**src/rtl/gray_counter_bank_if.sv**
```systemverilog
// Control/read port of gray_counter_bank: per-method enables, channel selects,
// load data, the read mux outputs and the per-channel status vectors.
interface gray_counter_bank_if #(
    parameter int WIDTH    = 10,
    parameter int CHANNELS = 4
);
    localparam int CW = (CHANNELS > 1) ? $clog2(CHANNELS) : 1;

    logic                increment__ENA;
    logic [CW-1:0]       increment_chan;
    logic                decrement__ENA;
    logic [CW-1:0]       decrement_chan;
    logic                writeBin__ENA;
    logic [CW-1:0]       writeBin_chan;
    logic [WIDTH-1:0]    writeBin_v;
    logic                writeGray__ENA;
    logic [CW-1:0]       writeGray_chan;
    logic [WIDTH-1:0]    writeGray_v;
    logic                clearFlags__ENA;
    logic [CW-1:0]       read_chan;

    logic [WIDTH-1:0]    readBin;
    logic [WIDTH-1:0]    readGray;
    logic [CHANNELS-1:0] atMax;
    logic [CHANNELS-1:0] atZero;
    logic [CHANNELS-1:0] wrapped;
    logic [CHANNELS-1:0] loadError;
    logic                increment__RDY;
    logic                decrement__RDY;
    logic                writeBin__RDY;
    logic                writeGray__RDY;
    logic                clearFlags__RDY;

    modport master (
        output increment__ENA, increment_chan,
        output decrement__ENA, decrement_chan,
        output writeBin__ENA, writeBin_chan, writeBin_v,
        output writeGray__ENA, writeGray_chan, writeGray_v,
        output clearFlags__ENA, read_chan,
        input  readBin, readGray, atMax, atZero, wrapped, loadError,
        input  increment__RDY, decrement__RDY, writeBin__RDY,
        input  writeGray__RDY, clearFlags__RDY
    );

    modport slave (
        input  increment__ENA, increment_chan,
        input  decrement__ENA, decrement_chan,
        input  writeBin__ENA, writeBin_chan, writeBin_v,
        input  writeGray__ENA, writeGray_chan, writeGray_v,
        input  clearFlags__ENA, read_chan,
        output readBin, readGray, atMax, atZero, wrapped, loadError,
        output increment__RDY, decrement__RDY, writeBin__RDY,
        output writeGray__RDY, clearFlags__RDY
    );
endinterface

```
**src/rtl/gray_counter_bank.sv**
```systemverilog
// Bank of independent up/down counters, each holding a binary value and a
// registered Gray image, with wrap or saturate behaviour over MODULUS.
module gray_counter_bank #(
    parameter int WIDTH    = 10,
    parameter int CHANNELS = 4,
    parameter int MODULUS  = 2**WIDTH,
    parameter int SATURATE = 0
) (
    input  logic                CLK,
    input  logic                RST,
    gray_counter_bank_if.slave  bus
);
    localparam int               CW    = (CHANNELS > 1) ? $clog2(CHANNELS) : 1;
    localparam bit               SAT   = (SATURATE != 0);
    localparam logic [WIDTH:0]   MOD_W = (WIDTH+1)'(MODULUS);
    localparam logic [WIDTH-1:0] MAX_V = WIDTH'(MODULUS - 1);
    localparam logic [WIDTH-1:0] ONE   = WIDTH'(1);

    logic [WIDTH-1:0]    bin_q  [CHANNELS];
    logic [WIDTH-1:0]    gray_q [CHANNELS];
    logic [WIDTH-1:0]    bin_d  [CHANNELS];
    logic [WIDTH-1:0]    load_v [CHANNELS];
    logic [CHANNELS-1:0] wrap_q, lerr_q, wrap_set, lerr_set;
    logic [CHANNELS-1:0] inc_hit, dec_hit, wb_hit, wg_hit, oor;
    logic [WIDTH-1:0]    wg_bin;

    function automatic logic [WIDTH-1:0] gray_to_bin(input logic [WIDTH-1:0] g);
        logic [WIDTH-1:0] b;
        b[WIDTH-1] = g[WIDTH-1];
        for (int i = WIDTH - 2; i >= 0; i--) begin
            b[i] = b[i+1] ^ g[i];
        end
        return b;
    endfunction

    function automatic logic [WIDTH-1:0] bin_to_gray(input logic [WIDTH-1:0] b);
        return b ^ (b >> 1);
    endfunction

    assign wg_bin = gray_to_bin(bus.writeGray_v);

    // Select values beyond CHANNELS match no channel, so the method is dropped.
    always_comb begin
        inc_hit = '0;
        dec_hit = '0;
        wb_hit  = '0;
        wg_hit  = '0;
        for (int c = 0; c < CHANNELS; c++) begin
            inc_hit[c] = bus.increment__ENA && (bus.increment_chan == CW'(c));
            dec_hit[c] = bus.decrement__ENA && (bus.decrement_chan == CW'(c));
            wb_hit[c]  = bus.writeBin__ENA  && (bus.writeBin_chan  == CW'(c));
            wg_hit[c]  = bus.writeGray__ENA && (bus.writeGray_chan == CW'(c));
            load_v[c]  = wb_hit[c] ? bus.writeBin_v : wg_bin;
        end
    end

    // A full-range modulus can never see an out-of-range load.
    for (genvar g = 0; g < CHANNELS; g++) begin : g_range
        if (MODULUS >= (2**WIDTH)) begin : g_full
            assign oor[g] = 1'b0;
        end else begin : g_part
            assign oor[g] = ({1'b0, load_v[g]} >= MOD_W);
        end
    end

    always_comb begin
        wrap_set = '0;
        lerr_set = '0;
        for (int c = 0; c < CHANNELS; c++) begin
            bin_d[c] = bin_q[c];
            if (wb_hit[c] || wg_hit[c]) begin
                if (oor[c]) begin
                    bin_d[c]    = MAX_V;
                    lerr_set[c] = 1'b1;
                end else begin
                    bin_d[c] = load_v[c];
                end
            end else if (inc_hit[c] && !dec_hit[c]) begin
                if (bin_q[c] == MAX_V) begin
                    wrap_set[c] = 1'b1;
                    bin_d[c]    = SAT ? MAX_V : '0;
                end else begin
                    bin_d[c] = bin_q[c] + ONE;
                end
            end else if (dec_hit[c] && !inc_hit[c]) begin
                if (bin_q[c] == '0) begin
                    wrap_set[c] = 1'b1;
                    bin_d[c]    = SAT ? '0 : MAX_V;
                end else begin
                    bin_d[c] = bin_q[c] - ONE;
                end
            end
        end
    end

    // Flag sets in the clearing cycle survive the clear.
    always_ff @(posedge CLK) begin
        if (RST) begin
            for (int c = 0; c < CHANNELS; c++) begin
                bin_q[c]  <= '0;
                gray_q[c] <= '0;
            end
            wrap_q <= '0;
            lerr_q <= '0;
        end else begin
            for (int c = 0; c < CHANNELS; c++) begin
                bin_q[c]  <= bin_d[c];
                gray_q[c] <= bin_to_gray(bin_d[c]);
            end
            wrap_q <= (bus.clearFlags__ENA ? '0 : wrap_q) | wrap_set;
            lerr_q <= (bus.clearFlags__ENA ? '0 : lerr_q) | lerr_set;
        end
    end

    always_comb begin
        bus.readBin  = '0;
        bus.readGray = '0;
        for (int c = 0; c < CHANNELS; c++) begin
            if (bus.read_chan == CW'(c)) begin
                bus.readBin  = bin_q[c];
                bus.readGray = gray_q[c];
            end
        end
    end

    always_comb begin
        bus.atMax  = '0;
        bus.atZero = '0;
        for (int c = 0; c < CHANNELS; c++) begin
            bus.atMax[c]  = (bin_q[c] == MAX_V);
            bus.atZero[c] = (bin_q[c] == '0);
        end
    end

    assign bus.wrapped         = wrap_q;
    assign bus.loadError       = lerr_q;
    assign bus.increment__RDY  = 1'b1;
    assign bus.decrement__RDY  = 1'b1;
    assign bus.writeBin__RDY   = 1'b1;
    assign bus.writeGray__RDY  = 1'b1;
    assign bus.clearFlags__RDY = 1'b1;
endmodule

```
**src/flat_wrapper.sv**
```systemverilog
// flat-port wrapper written by rule: the top's interface ports become plain ports
module gray_counter_bank_flat 
#(
    parameter int WIDTH    = 10,
    parameter int CHANNELS = 4,
    parameter int MODULUS  = 2**WIDTH,
    parameter int SATURATE = 0
)
  (CLK, RST, bus_increment__ENA, bus_increment_chan, bus_decrement__ENA, bus_decrement_chan, bus_writeBin__ENA, bus_writeBin_chan, bus_writeBin_v, bus_writeGray__ENA, bus_writeGray_chan, bus_writeGray_v, bus_clearFlags__ENA, bus_read_chan, bus_readBin, bus_readGray, bus_atMax, bus_atZero, bus_wrapped, bus_loadError, bus_increment__RDY, bus_decrement__RDY, bus_writeBin__RDY, bus_writeGray__RDY, bus_clearFlags__RDY);
  gray_counter_bank_if #(.WIDTH(WIDTH), .CHANNELS(CHANNELS)) bus_i ();
  input  logic CLK;
  input  logic RST;
  input wire logic [$bits(bus_i.increment__ENA)-1:0] bus_increment__ENA;
  input wire logic [$bits(bus_i.increment_chan)-1:0] bus_increment_chan;
  input wire logic [$bits(bus_i.decrement__ENA)-1:0] bus_decrement__ENA;
  input wire logic [$bits(bus_i.decrement_chan)-1:0] bus_decrement_chan;
  input wire logic [$bits(bus_i.writeBin__ENA)-1:0] bus_writeBin__ENA;
  input wire logic [$bits(bus_i.writeBin_chan)-1:0] bus_writeBin_chan;
  input wire logic [$bits(bus_i.writeBin_v)-1:0] bus_writeBin_v;
  input wire logic [$bits(bus_i.writeGray__ENA)-1:0] bus_writeGray__ENA;
  input wire logic [$bits(bus_i.writeGray_chan)-1:0] bus_writeGray_chan;
  input wire logic [$bits(bus_i.writeGray_v)-1:0] bus_writeGray_v;
  input wire logic [$bits(bus_i.clearFlags__ENA)-1:0] bus_clearFlags__ENA;
  input wire logic [$bits(bus_i.read_chan)-1:0] bus_read_chan;
  output wire logic [$bits(bus_i.readBin)-1:0] bus_readBin;
  output wire logic [$bits(bus_i.readGray)-1:0] bus_readGray;
  output wire logic [$bits(bus_i.atMax)-1:0] bus_atMax;
  output wire logic [$bits(bus_i.atZero)-1:0] bus_atZero;
  output wire logic [$bits(bus_i.wrapped)-1:0] bus_wrapped;
  output wire logic [$bits(bus_i.loadError)-1:0] bus_loadError;
  output wire logic [$bits(bus_i.increment__RDY)-1:0] bus_increment__RDY;
  output wire logic [$bits(bus_i.decrement__RDY)-1:0] bus_decrement__RDY;
  output wire logic [$bits(bus_i.writeBin__RDY)-1:0] bus_writeBin__RDY;
  output wire logic [$bits(bus_i.writeGray__RDY)-1:0] bus_writeGray__RDY;
  output wire logic [$bits(bus_i.clearFlags__RDY)-1:0] bus_clearFlags__RDY;
  assign bus_i.increment__ENA = bus_increment__ENA;
  assign bus_i.increment_chan = bus_increment_chan;
  assign bus_i.decrement__ENA = bus_decrement__ENA;
  assign bus_i.decrement_chan = bus_decrement_chan;
  assign bus_i.writeBin__ENA = bus_writeBin__ENA;
  assign bus_i.writeBin_chan = bus_writeBin_chan;
  assign bus_i.writeBin_v = bus_writeBin_v;
  assign bus_i.writeGray__ENA = bus_writeGray__ENA;
  assign bus_i.writeGray_chan = bus_writeGray_chan;
  assign bus_i.writeGray_v = bus_writeGray_v;
  assign bus_i.clearFlags__ENA = bus_clearFlags__ENA;
  assign bus_i.read_chan = bus_read_chan;
  assign bus_readBin = bus_i.readBin;
  assign bus_readGray = bus_i.readGray;
  assign bus_atMax = bus_i.atMax;
  assign bus_atZero = bus_i.atZero;
  assign bus_wrapped = bus_i.wrapped;
  assign bus_loadError = bus_i.loadError;
  assign bus_increment__RDY = bus_i.increment__RDY;
  assign bus_decrement__RDY = bus_i.decrement__RDY;
  assign bus_writeBin__RDY = bus_i.writeBin__RDY;
  assign bus_writeGray__RDY = bus_i.writeGray__RDY;
  assign bus_clearFlags__RDY = bus_i.clearFlags__RDY;
  gray_counter_bank #(.WIDTH(WIDTH), .CHANNELS(CHANNELS), .MODULUS(MODULUS), .SATURATE(SATURATE)) u_core (.CLK(CLK), .RST(RST), .bus(bus_i));
endmodule
```
**config.mk**
```make
export PLATFORM = asap7
export DESIGN_NAME = gray_counter_bank_flat
export DESIGN_NICKNAME = d
export VERILOG_FILES = /design/src/rtl/gray_counter_bank_if.sv /design/src/rtl/gray_counter_bank.sv /design/src/flat_wrapper.sv
export SDC_FILE = /design/constraint.sdc
export NUM_CORES = 1
export LEC_CHECK = 0
export BUFFER_PORTS_ARGS = -buffer_cell BUFx2_ASAP7_75t_R
export CAP_MARGIN = 20
export CORE_MARGIN = 2
export CORE_UTILIZATION = 51
export CORNER = WC
export CTS_BUF_LIST = BUFx4_ASAP7_75t_R BUFx8_ASAP7_75t_R
export CTS_CLUSTER_SIZE = 10
export DETAILED_ROUTE_END_ITERATION = 10
export PLACE_DENSITY = 0.82
export RECOVER_POWER = 25
export SYNTH_ARGS = -nofsm -noshare
export SYNTH_HDL_FRONTEND = slang
export SYNTH_SLANG_ARGS = --single-unit
```
**constraint.sdc**
```tcl
# times in ps, capacitances in fF
create_clock -name CLK -period 660 [get_ports CLK]
set_input_delay 33 -clock CLK [delete_from_list [all_inputs] [get_ports CLK]]
set_output_delay 33 -clock CLK [all_outputs]
set_load 2 [all_outputs]
```
==> out/results.tsv, run 1 <==
stage	metric	value	unit
logic_synthesis	yosysWarnings	1	
clock_tree	root_buffer	BUFx4	
global_route	grt_overflow	0	
place	gp_congestion	0.590	
sta	fin_worst_skew	6.71	ps
clock_tree	htreeDepth	3	
die	num_io_pins	78	
layout	drive_gt1_share	38.7	%
clock_tree	cts_sinks	80	
power	powerDensity	4110	nW/um2
logic_synthesis	synth_area_leader_cell	DFFHQNx1	
route	ant_nets	0	
setup_path	crit_path_start_kind	register	
logic_synthesis	synthesis.area	89.4	um2
global_route	grt_pass1_vias	5824	
global_route	grt_max_degree	48	
sta	rsz0062_at_grt	false	
route	drt-wirelength-per-cell	2.49	um
logic_synthesis	ys.flop_type	DFFHQNx1	
setup_path	cp.required	733	ps
route	remaining_drc_errors	0	
die	core-area	171	um2
layout	nFillCells	949	
setup_path	setup.worst_path.end_class	register	
logic_synthesis	yosysTopAreaCellShare	26.1	%
setup_path	reg2reg_from	u_core.bin_q[0][0]$_SDFF_PP0_	
route	via_per_inst	7.72	
worst_hold_path	hp-class	in2reg	
layout	utilization	56.2	%
route	via_count	6790	
sta	finalSetupViolations	0	
setup_path	crit_fanout	6	
die	die_y	17.2	um
sta	relSlewSlack	6.43	%
setup_path	startpoint	u_core.bin_q[0][0]$_SDFF_PP0_	
power	vdd_drop_max	1.15	mV
layout	layout-area-overhead-vs-synth	7.29	%
logic_synthesis	async_reset_ff_share	0	%
layout	nets	815	
setup_path	worstPathArrival	654	ps
sta	max_clock_freq	1720	MHz
route	wl	2190	um
die	die-area	297	um2
die	die_x	17.2	um
global_route	globalRouteTotalUtil	8.57	%
clock_tree	cts_setup_buffers	0	
clock_tree	cts_tree	done	
sta	min_period	581	ps
logic_synthesis	synth.avg_cell_area	0.122	um2
logic_synthesis	yosys-top-cells-area	DFFHQNx1, XNOR2x2, XOR2x2	
route	drt_iter0_drc	114	
setup_path	r2r_slack	79	ps
setup_path	setup.worst_path.class	reg2reg	
sta	hold_violations	0	
setup_path	r2r_end	u_core.gray_q[0][7]$_SDFF_PP0_	
sta	fin_crit_sh	88.0	%
worst_hold_path	holdCritStartpoint	bus_writeBin_v[7]	
global_route	grt_first_pass_wirelength	3200	um
clock_tree	path_clk_slew	40	ps
route	dr.pass1.iters	4	
sta	maxSlewViolCount	0	
clock_tree	clk_latency	95	ps
place	io_buffer_count	68	
logic_synthesis	yosysMostFrequentCell	DFFHQNx1	
sta	tns	0	ps
logic_synthesis	yosysSeqAreaShare	26.1	%
logic_synthesis	yosys-top-cells-count	DFFHQNx1, INVx1, NOR2x1	
place	hpwl	1750	um
layout	n_antenna_cell	0	
setup_path	critPathCapture	u_core.gray_q[0][7]$_SDFF_PP0_	
die	start_util	52.3	%
logic_synthesis	synth_cells	735	
clock_tree	clk_path_buf_depth	2	
sta	worst_slew_pin_slew	299	ps
logic_synthesis	ys_types	41	
clock_tree	cts_buffers	9	
setup_path	reg2reg_depth	8	
logic_synthesis	synth_seq_cells	80	
power	leakage	1120	nW
die	core.rowCount	48	
outcome	outcome	complete, no violations	
run	drv_cap	0	
-- routing by layer --
layer / vias to the layer above / track usage, % / routed length (um)
M6: 0 / 0 / 0
M5: 0 / 2.02 / 52
M4: 52 / 3.29 / 330
M7: - / 0 / 0
M2: 3584 / 19.6 / 783
M3: 573 / 16.7 / 1020
M1: 2581 / - / -
-- cells by family (layout without fill, tap and decap cells) --
| logic type | Yosys count | in the layout | share of synthesized area, % |
|---|---|---|---|
| AO/OA/AOI/OAI | 174 | 174 | 22.5 |
| XOR/XNOR | 89 | 89 | 16.2 |
| buffers and inverters | 124 | 165 | 7.85 |
| flip-flops | 80 | 80 | 26.1 |
| other | 2 | 9 | 0.0979 |
| AND/OR/NAND/NOR | 266 | 266 | 27.3 |
-- layout by cell type (no fill, tap or decap), types with 5 or more instances in the layout --
master / instances
XNOR2x2: 41
OA211x2: 24
OR5x1: 6
BUFx4: 9
AND5x1: 5
XNOR2x1: 10
XOR2x2: 37
INVx1: 75
NAND2x1: 34
AO222x2: 5
OA21x2: 22
AO21x1: 60
AND4x1: 8
TIEHIx1: 5
AO22x1: 7
AOI22x1: 12
OR3x1: 26
DFFHQNx1: 80
BUFx2: 73
OR2x2: 8
OA222x2: 6
AND2x2: 62
NOR2x1: 64
AND3x1: 37
AO32x1: 15
OR4x1: 8
-- worst max-delay path: stages, from the launching register on --
cell and delay (ps):
DFFHQNx1 110, OR3x1 60, OR5x1 86, OR3x1 60
AO22x1 51, XNOR2x1 33, AO222x2 76, XOR2x2 53
AND2x2 28
-- power breakdown --
part	internal [mW]	leakage [nW]	total [mW]	switching (mW)
combinational	0.0892	875	0.166	0.0760
clock	0.0333	29.7	0.0734	0.0400
sequential	0.141	219	0.155	0.0144
-- through the flow --
step,setup WS (ps),std cells,instance area [um2],hold slack (ps),power (mW)
after detailed placement,88.1,862,94.1,102,0.324
final,79.1,879,95.9,7.33,0.395
after CTS,83.7,879,95.9,3.97,0.394
after global routing,70.3,879,95.9,5.61,0.405
after floorplan,110,742,89.7,51.1,0.299
after global placement,97.5,862,94.1,98.4,0.323
-- registers in the layout (all words and copies together) (netlist names) --
signal              cells
u_core.bin_q           39
u_core.bus.wrapped      4
u_core.gray_q          37
-- final cells by class --
| cell class | instances | area, um2 | share of cell area [%] |
|---|---|---|---|
| tap | 96 | 2.80 | 2.92 |
| tie | 9 | 0.394 | 0.411 |
| timing repair buffer | 73 | 5.32 | 5.55 |
| sequential | 80 | 23.3 | 24.3 |
| clock inverter | 4 | 0.321 | 0.334 |
| inverter | 76 | 3.34 | 3.48 |
| clock buffer | 12 | 1.44 | 1.51 |
| multi-input combinational | 529 | 58.9 | 61.5 |
-- worst min-delay path by stage --
stage                                             to  slack, ps  depth (start not counted)
floorplan           u_core.bus.wrapped[1]$_SDFF_PP0_         51                          3
global placement    u_core.bus.wrapped[1]$_SDFF_PP0_         98                          3
detailed placement  u_core.bus.wrapped[3]$_SDFF_PP0_        102                          2
CTS                    u_core.bin_q[0][7]$_SDFF_PP0_          4                          3
global route           u_core.bin_q[2][9]$_SDFF_PP0_          6                          4
finish                 u_core.bin_q[0][7]$_SDFF_PP0_          7                          3
-- repair_timing --
action,CTS,global route
endpoints found under the hold margin,3,0
hold buffers,1,0
resized for setup,0,0
setup endpoints to repair,0,0
No activity file was read; power rests on OpenSTA's default activity.
==> inputs of run 2 (changes only) <==
--- a/config.mk
+++ b/config.mk
@@ -8,12 +8,12 @@
 export BUFFER_PORTS_ARGS = -buffer_cell BUFx2_ASAP7_75t_R
 export CAP_MARGIN = 20
 export CORE_MARGIN = 2
-export CORE_UTILIZATION = 51
+export CORE_UTILIZATION = 45
 export CORNER = WC
 export CTS_BUF_LIST = BUFx4_ASAP7_75t_R BUFx8_ASAP7_75t_R
 export CTS_CLUSTER_SIZE = 10
 export DETAILED_ROUTE_END_ITERATION = 10
-export PLACE_DENSITY = 0.82
+export PLACE_DENSITY = 0.75
 export RECOVER_POWER = 25
 export SYNTH_ARGS = -nofsm -noshare
 export SYNTH_HDL_FRONTEND = slang
==> run 2 against run 1 <==
The flow now finishes with violations (slew limit). Combinational power is essentially flat. Sequential cell count is the same. Clock skew shrank 0.31 ps. Critical path depth is the same. Clock power shrank 7.1%. Register-to-register slack gained 9.9 ps. Cell count grew 0.68%. Via count grew 1.8%. Design area is essentially flat. Wire length grew 3.6%. Sequential power is essentially flat. Sequential share of layout area is essentially flat.
==> out/results.tsv, run 2 (synthesis results as in run 1) <==
stage	metric	value	unit	change
outcome	outcome	finished with violations		
outcome	violations	slew limit		
global_route	grt_overflow	0		unchanged
place	dp.cells	869		+0.81%
setup_path	worst_path_most_repeated_cell	OR3x1		
place	hpwl	1820	um	+3.5%
sta	max_clock_freq	1750	MHz	+1.7%
layout	mostFrequentLayoutCells	DFFHQNx1, INVx1, BUFx2		
sta	min_period	571	ps	-9.87 ps
setup_path	reg2reg_depth	8		unchanged
clock_tree	cts_buffers	9		unchanged
sta	worst_slew_pin_slew	350	ps	+50.2 ps
die	die-area	327	um2	+10%
clock_tree	cts_setup_buffers	0		unchanged
place	gp_congestion	0.607		+2.7%
setup_path	setup.worst_path.class	reg2reg		
clock_tree	clk_latency	95	ps	about the same
die	die_y	18.1	um	+5.0%
clock_tree	htreeDepth	3		unchanged
clock_tree	cts_sinks	80		unchanged
clock_tree	clk_path_buf_depth	2		unchanged
power	leakage	1120	nW	-0.14%
route	ant_nets	0		unchanged
route	via_per_inst	7.81		+1.1%
clock_tree	path_clk_slew	37	ps	-3 ps
global_route	grt_util_m3	15.5	%	-1.2 points
place	io_buffer_count	68		unchanged
setup_path	r2r_end	u_core.gray_q[0][7]$_SDFF_PP0_		
global_route	busiest_layer	M2		
layout	layout-area-overhead-vs-synth	7.37	%	about the same
power	vdd_drop_max	1.09	mV	-5.8%
setup_path	setup.worst_path.end_class	register		
die	core-area	193	um2	+13%
setup_path	cp_slowest_stage_delay	108	ps	-2 ps
sta	maxSlewViolCount	52		+52
die	start_util	46.2	%	-6.1 points
worst_hold_path	holdCritStartpoint	bus_writeBin_v[7]		
power	powerDensity	4060	nW/um2	-1.3%
route	drt-wirelength-per-cell	2.56	um	+2.9%
setup_path	worstPathArrival	645	ps	-9 ps
clock_tree	root_buffer	BUFx4		
die	core.rowCount	51		+6.3%
sta	tns	0	ps	unchanged
sta	hold_violations	0		unchanged
global_route	use_m2	19.7	%	+0.11 points
route	remaining_drc_errors	0		unchanged
die	die_x	18.1	um	+5.0%
global_route	globalRouteTotalUtil	8.21	%	-0.35 points
route	drt_iter0_drc	236		+110%
layout	multi_input_area	58.9	um2	unchanged
worst_hold_path	hp-class	in2reg		
clock_tree	cts_tree	done		
setup_path	cp.required	734	ps	about the same
sta	fin_crit_sh	86.5	%	-1.5 points
layout	nFillCells	995		+4.8%
layout	mostFrequentLayoutCell	DFFHQNx1		
global_route	grt_first_pass_wirelength	3330	um	+4.0%
sta	finalSetupViolations	0		unchanged
run	drv_cap	0		unchanged
sta	fin_worst_skew	6.41	ps	-0.307 ps
layout	regMostFlops	u_core.bin_q		
setup_path	reg2reg_from	u_core.bin_q[0][0]$_SDFF_PP0_		
sta	rsz0062_at_grt	false		
worst_hold_path	hold_path_end	u_core.bin_q[0][7]$_SDFF_PP0_		
worst_hold_path	whs_path_depth	3		unchanged
route	via_count	6910		+1.8%
global_route	grtUsagem4	2.80	%	-0.49 points
layout	layout.cells.non_filler	885		+0.68%
global_route	grt_max_degree	52		+8.3%
setup_path	slowest_stage	DFFHQNx1		
clock_tree	cts_resized	0		unchanged
setup_path	crit_fanout	6		unchanged
route	dr.pass1.iters	4		unchanged
setup_path	crit_path_start_kind	register		
global_route	grt_pass1_vias	5944		+2.1%
setup_path	worstPathCellList	OR3x1, OR5x1, OR3x1, AO22x1, XNOR2x1, AO222x2, XOR2x2, AND2x2		
sta	relSlewSlack	-9.25	%	-16 points
layout	nets	816		+0.12%
route	wl	2270	um	+3.6%
layout	n_antenna_cell	0		unchanged
die	num_io_pins	78		unchanged
layout	largest_reg_flops	39		unchanged
layout	drive_gt1_share	38.7	%	unchanged
setup_path	r2r_slack	89	ps	+10 ps
layout	regArea	23.3	um2	unchanged
power	power.total	0.390	mW	-1.3%
-- run 2: cell count changes in the layout (fill, tap and decap cells not counted), sizes merged --
cell and delta:
BUF +1, INV -1
-- run 2: report_power, final --
group	internal, mW	total (mW)	switching (mW)	leakage (nW)
combinational	0.0893	0.166	0.0763	877
sequential	0.141	0.155	0.0140	219
clock	0.0305	0.0682	0.0377	25.9
total	0.261	0.390	0.128	1120
-- run 2: layout make-up --
| cell class | count | area share, % |
|---|---|---|
| Sequential cell | 80 | 24.3 |
| Clock buffer | 12 | 1.43 |
| Clock inverter | 3 | 0.213 |
| Inverter | 76 | 3.48 |
| Tap cell | 102 | 3.10 |
| Tie cell | 9 | 0.410 |
| Multi-Input combinational cell | 529 | 61.4 |
| Timing Repair Buffer | 74 | 5.64 |
-- run 2: worst max-delay path: cells and delay by family, from the launching register on --
kind             cells  cell delay (ps)
AND/OR/NAND/NOR      4              229
AO/OA/AOI/OAI        2              126
flip-flops           1              108
XOR/XNOR             2               86
-- run 2: timing repair --
| item | in CTS | in global routing |
|---|---|---|
| setup endpoints to repair | 0 | 0 |
| hold buffers | 1 | 0 |
| hold endpoints to repair | 2 | 0 |
-- run 2: layer usage --
metal	part of all wire, %	wire length, um
M2	37	836
M3	45	1030
M4	15	335
M5	2.8	64
M6	0	0
M7	0	0
-- run 2: how the worst max path moves through the flow --
stage	endpoint	slack, ps	start	cells after the start
floorplan	u_core.gray_q[0][7]$_SDFF_PP0_	110	u_core.bin_q[0][0]$_SDFF_PP0_	8
global placement	u_core.gray_q[3][1]$_SDFF_PP0_	97	bus_writeGray_v[9]	9
detailed placement	u_core.gray_q[0][7]$_SDFF_PP0_	93	u_core.bin_q[0][0]$_SDFF_PP0_	8
CTS	u_core.gray_q[0][7]$_SDFF_PP0_	90	u_core.bin_q[0][0]$_SDFF_PP0_	8
global route	u_core.gray_q[0][7]$_SDFF_PP0_	73	u_core.bin_q[0][0]$_SDFF_PP0_	8
finish	u_core.gray_q[0][7]$_SDFF_PP0_	89	u_core.bin_q[0][0]$_SDFF_PP0_	8
-- run 2: stage by stage --
step | util [%] | hold slack (ps) | setup WS [ps] | instance area, um2
3_3_place_gp | 48.8 | 101 | 97.3 | 94.3
3_5_place_dp | 48.8 | 100 | 93.3 | 94.3
4_1_cts | 49.7 | 9.36 | 89.7 | 96.0
2_1_floorplan | - | 51.1 | 110 | 89.7
5_1_grt | 49.6 | 8.18 | 73.0 | 96.0
6_report | 49.6 | 12.9 | 89.0 | 96.0
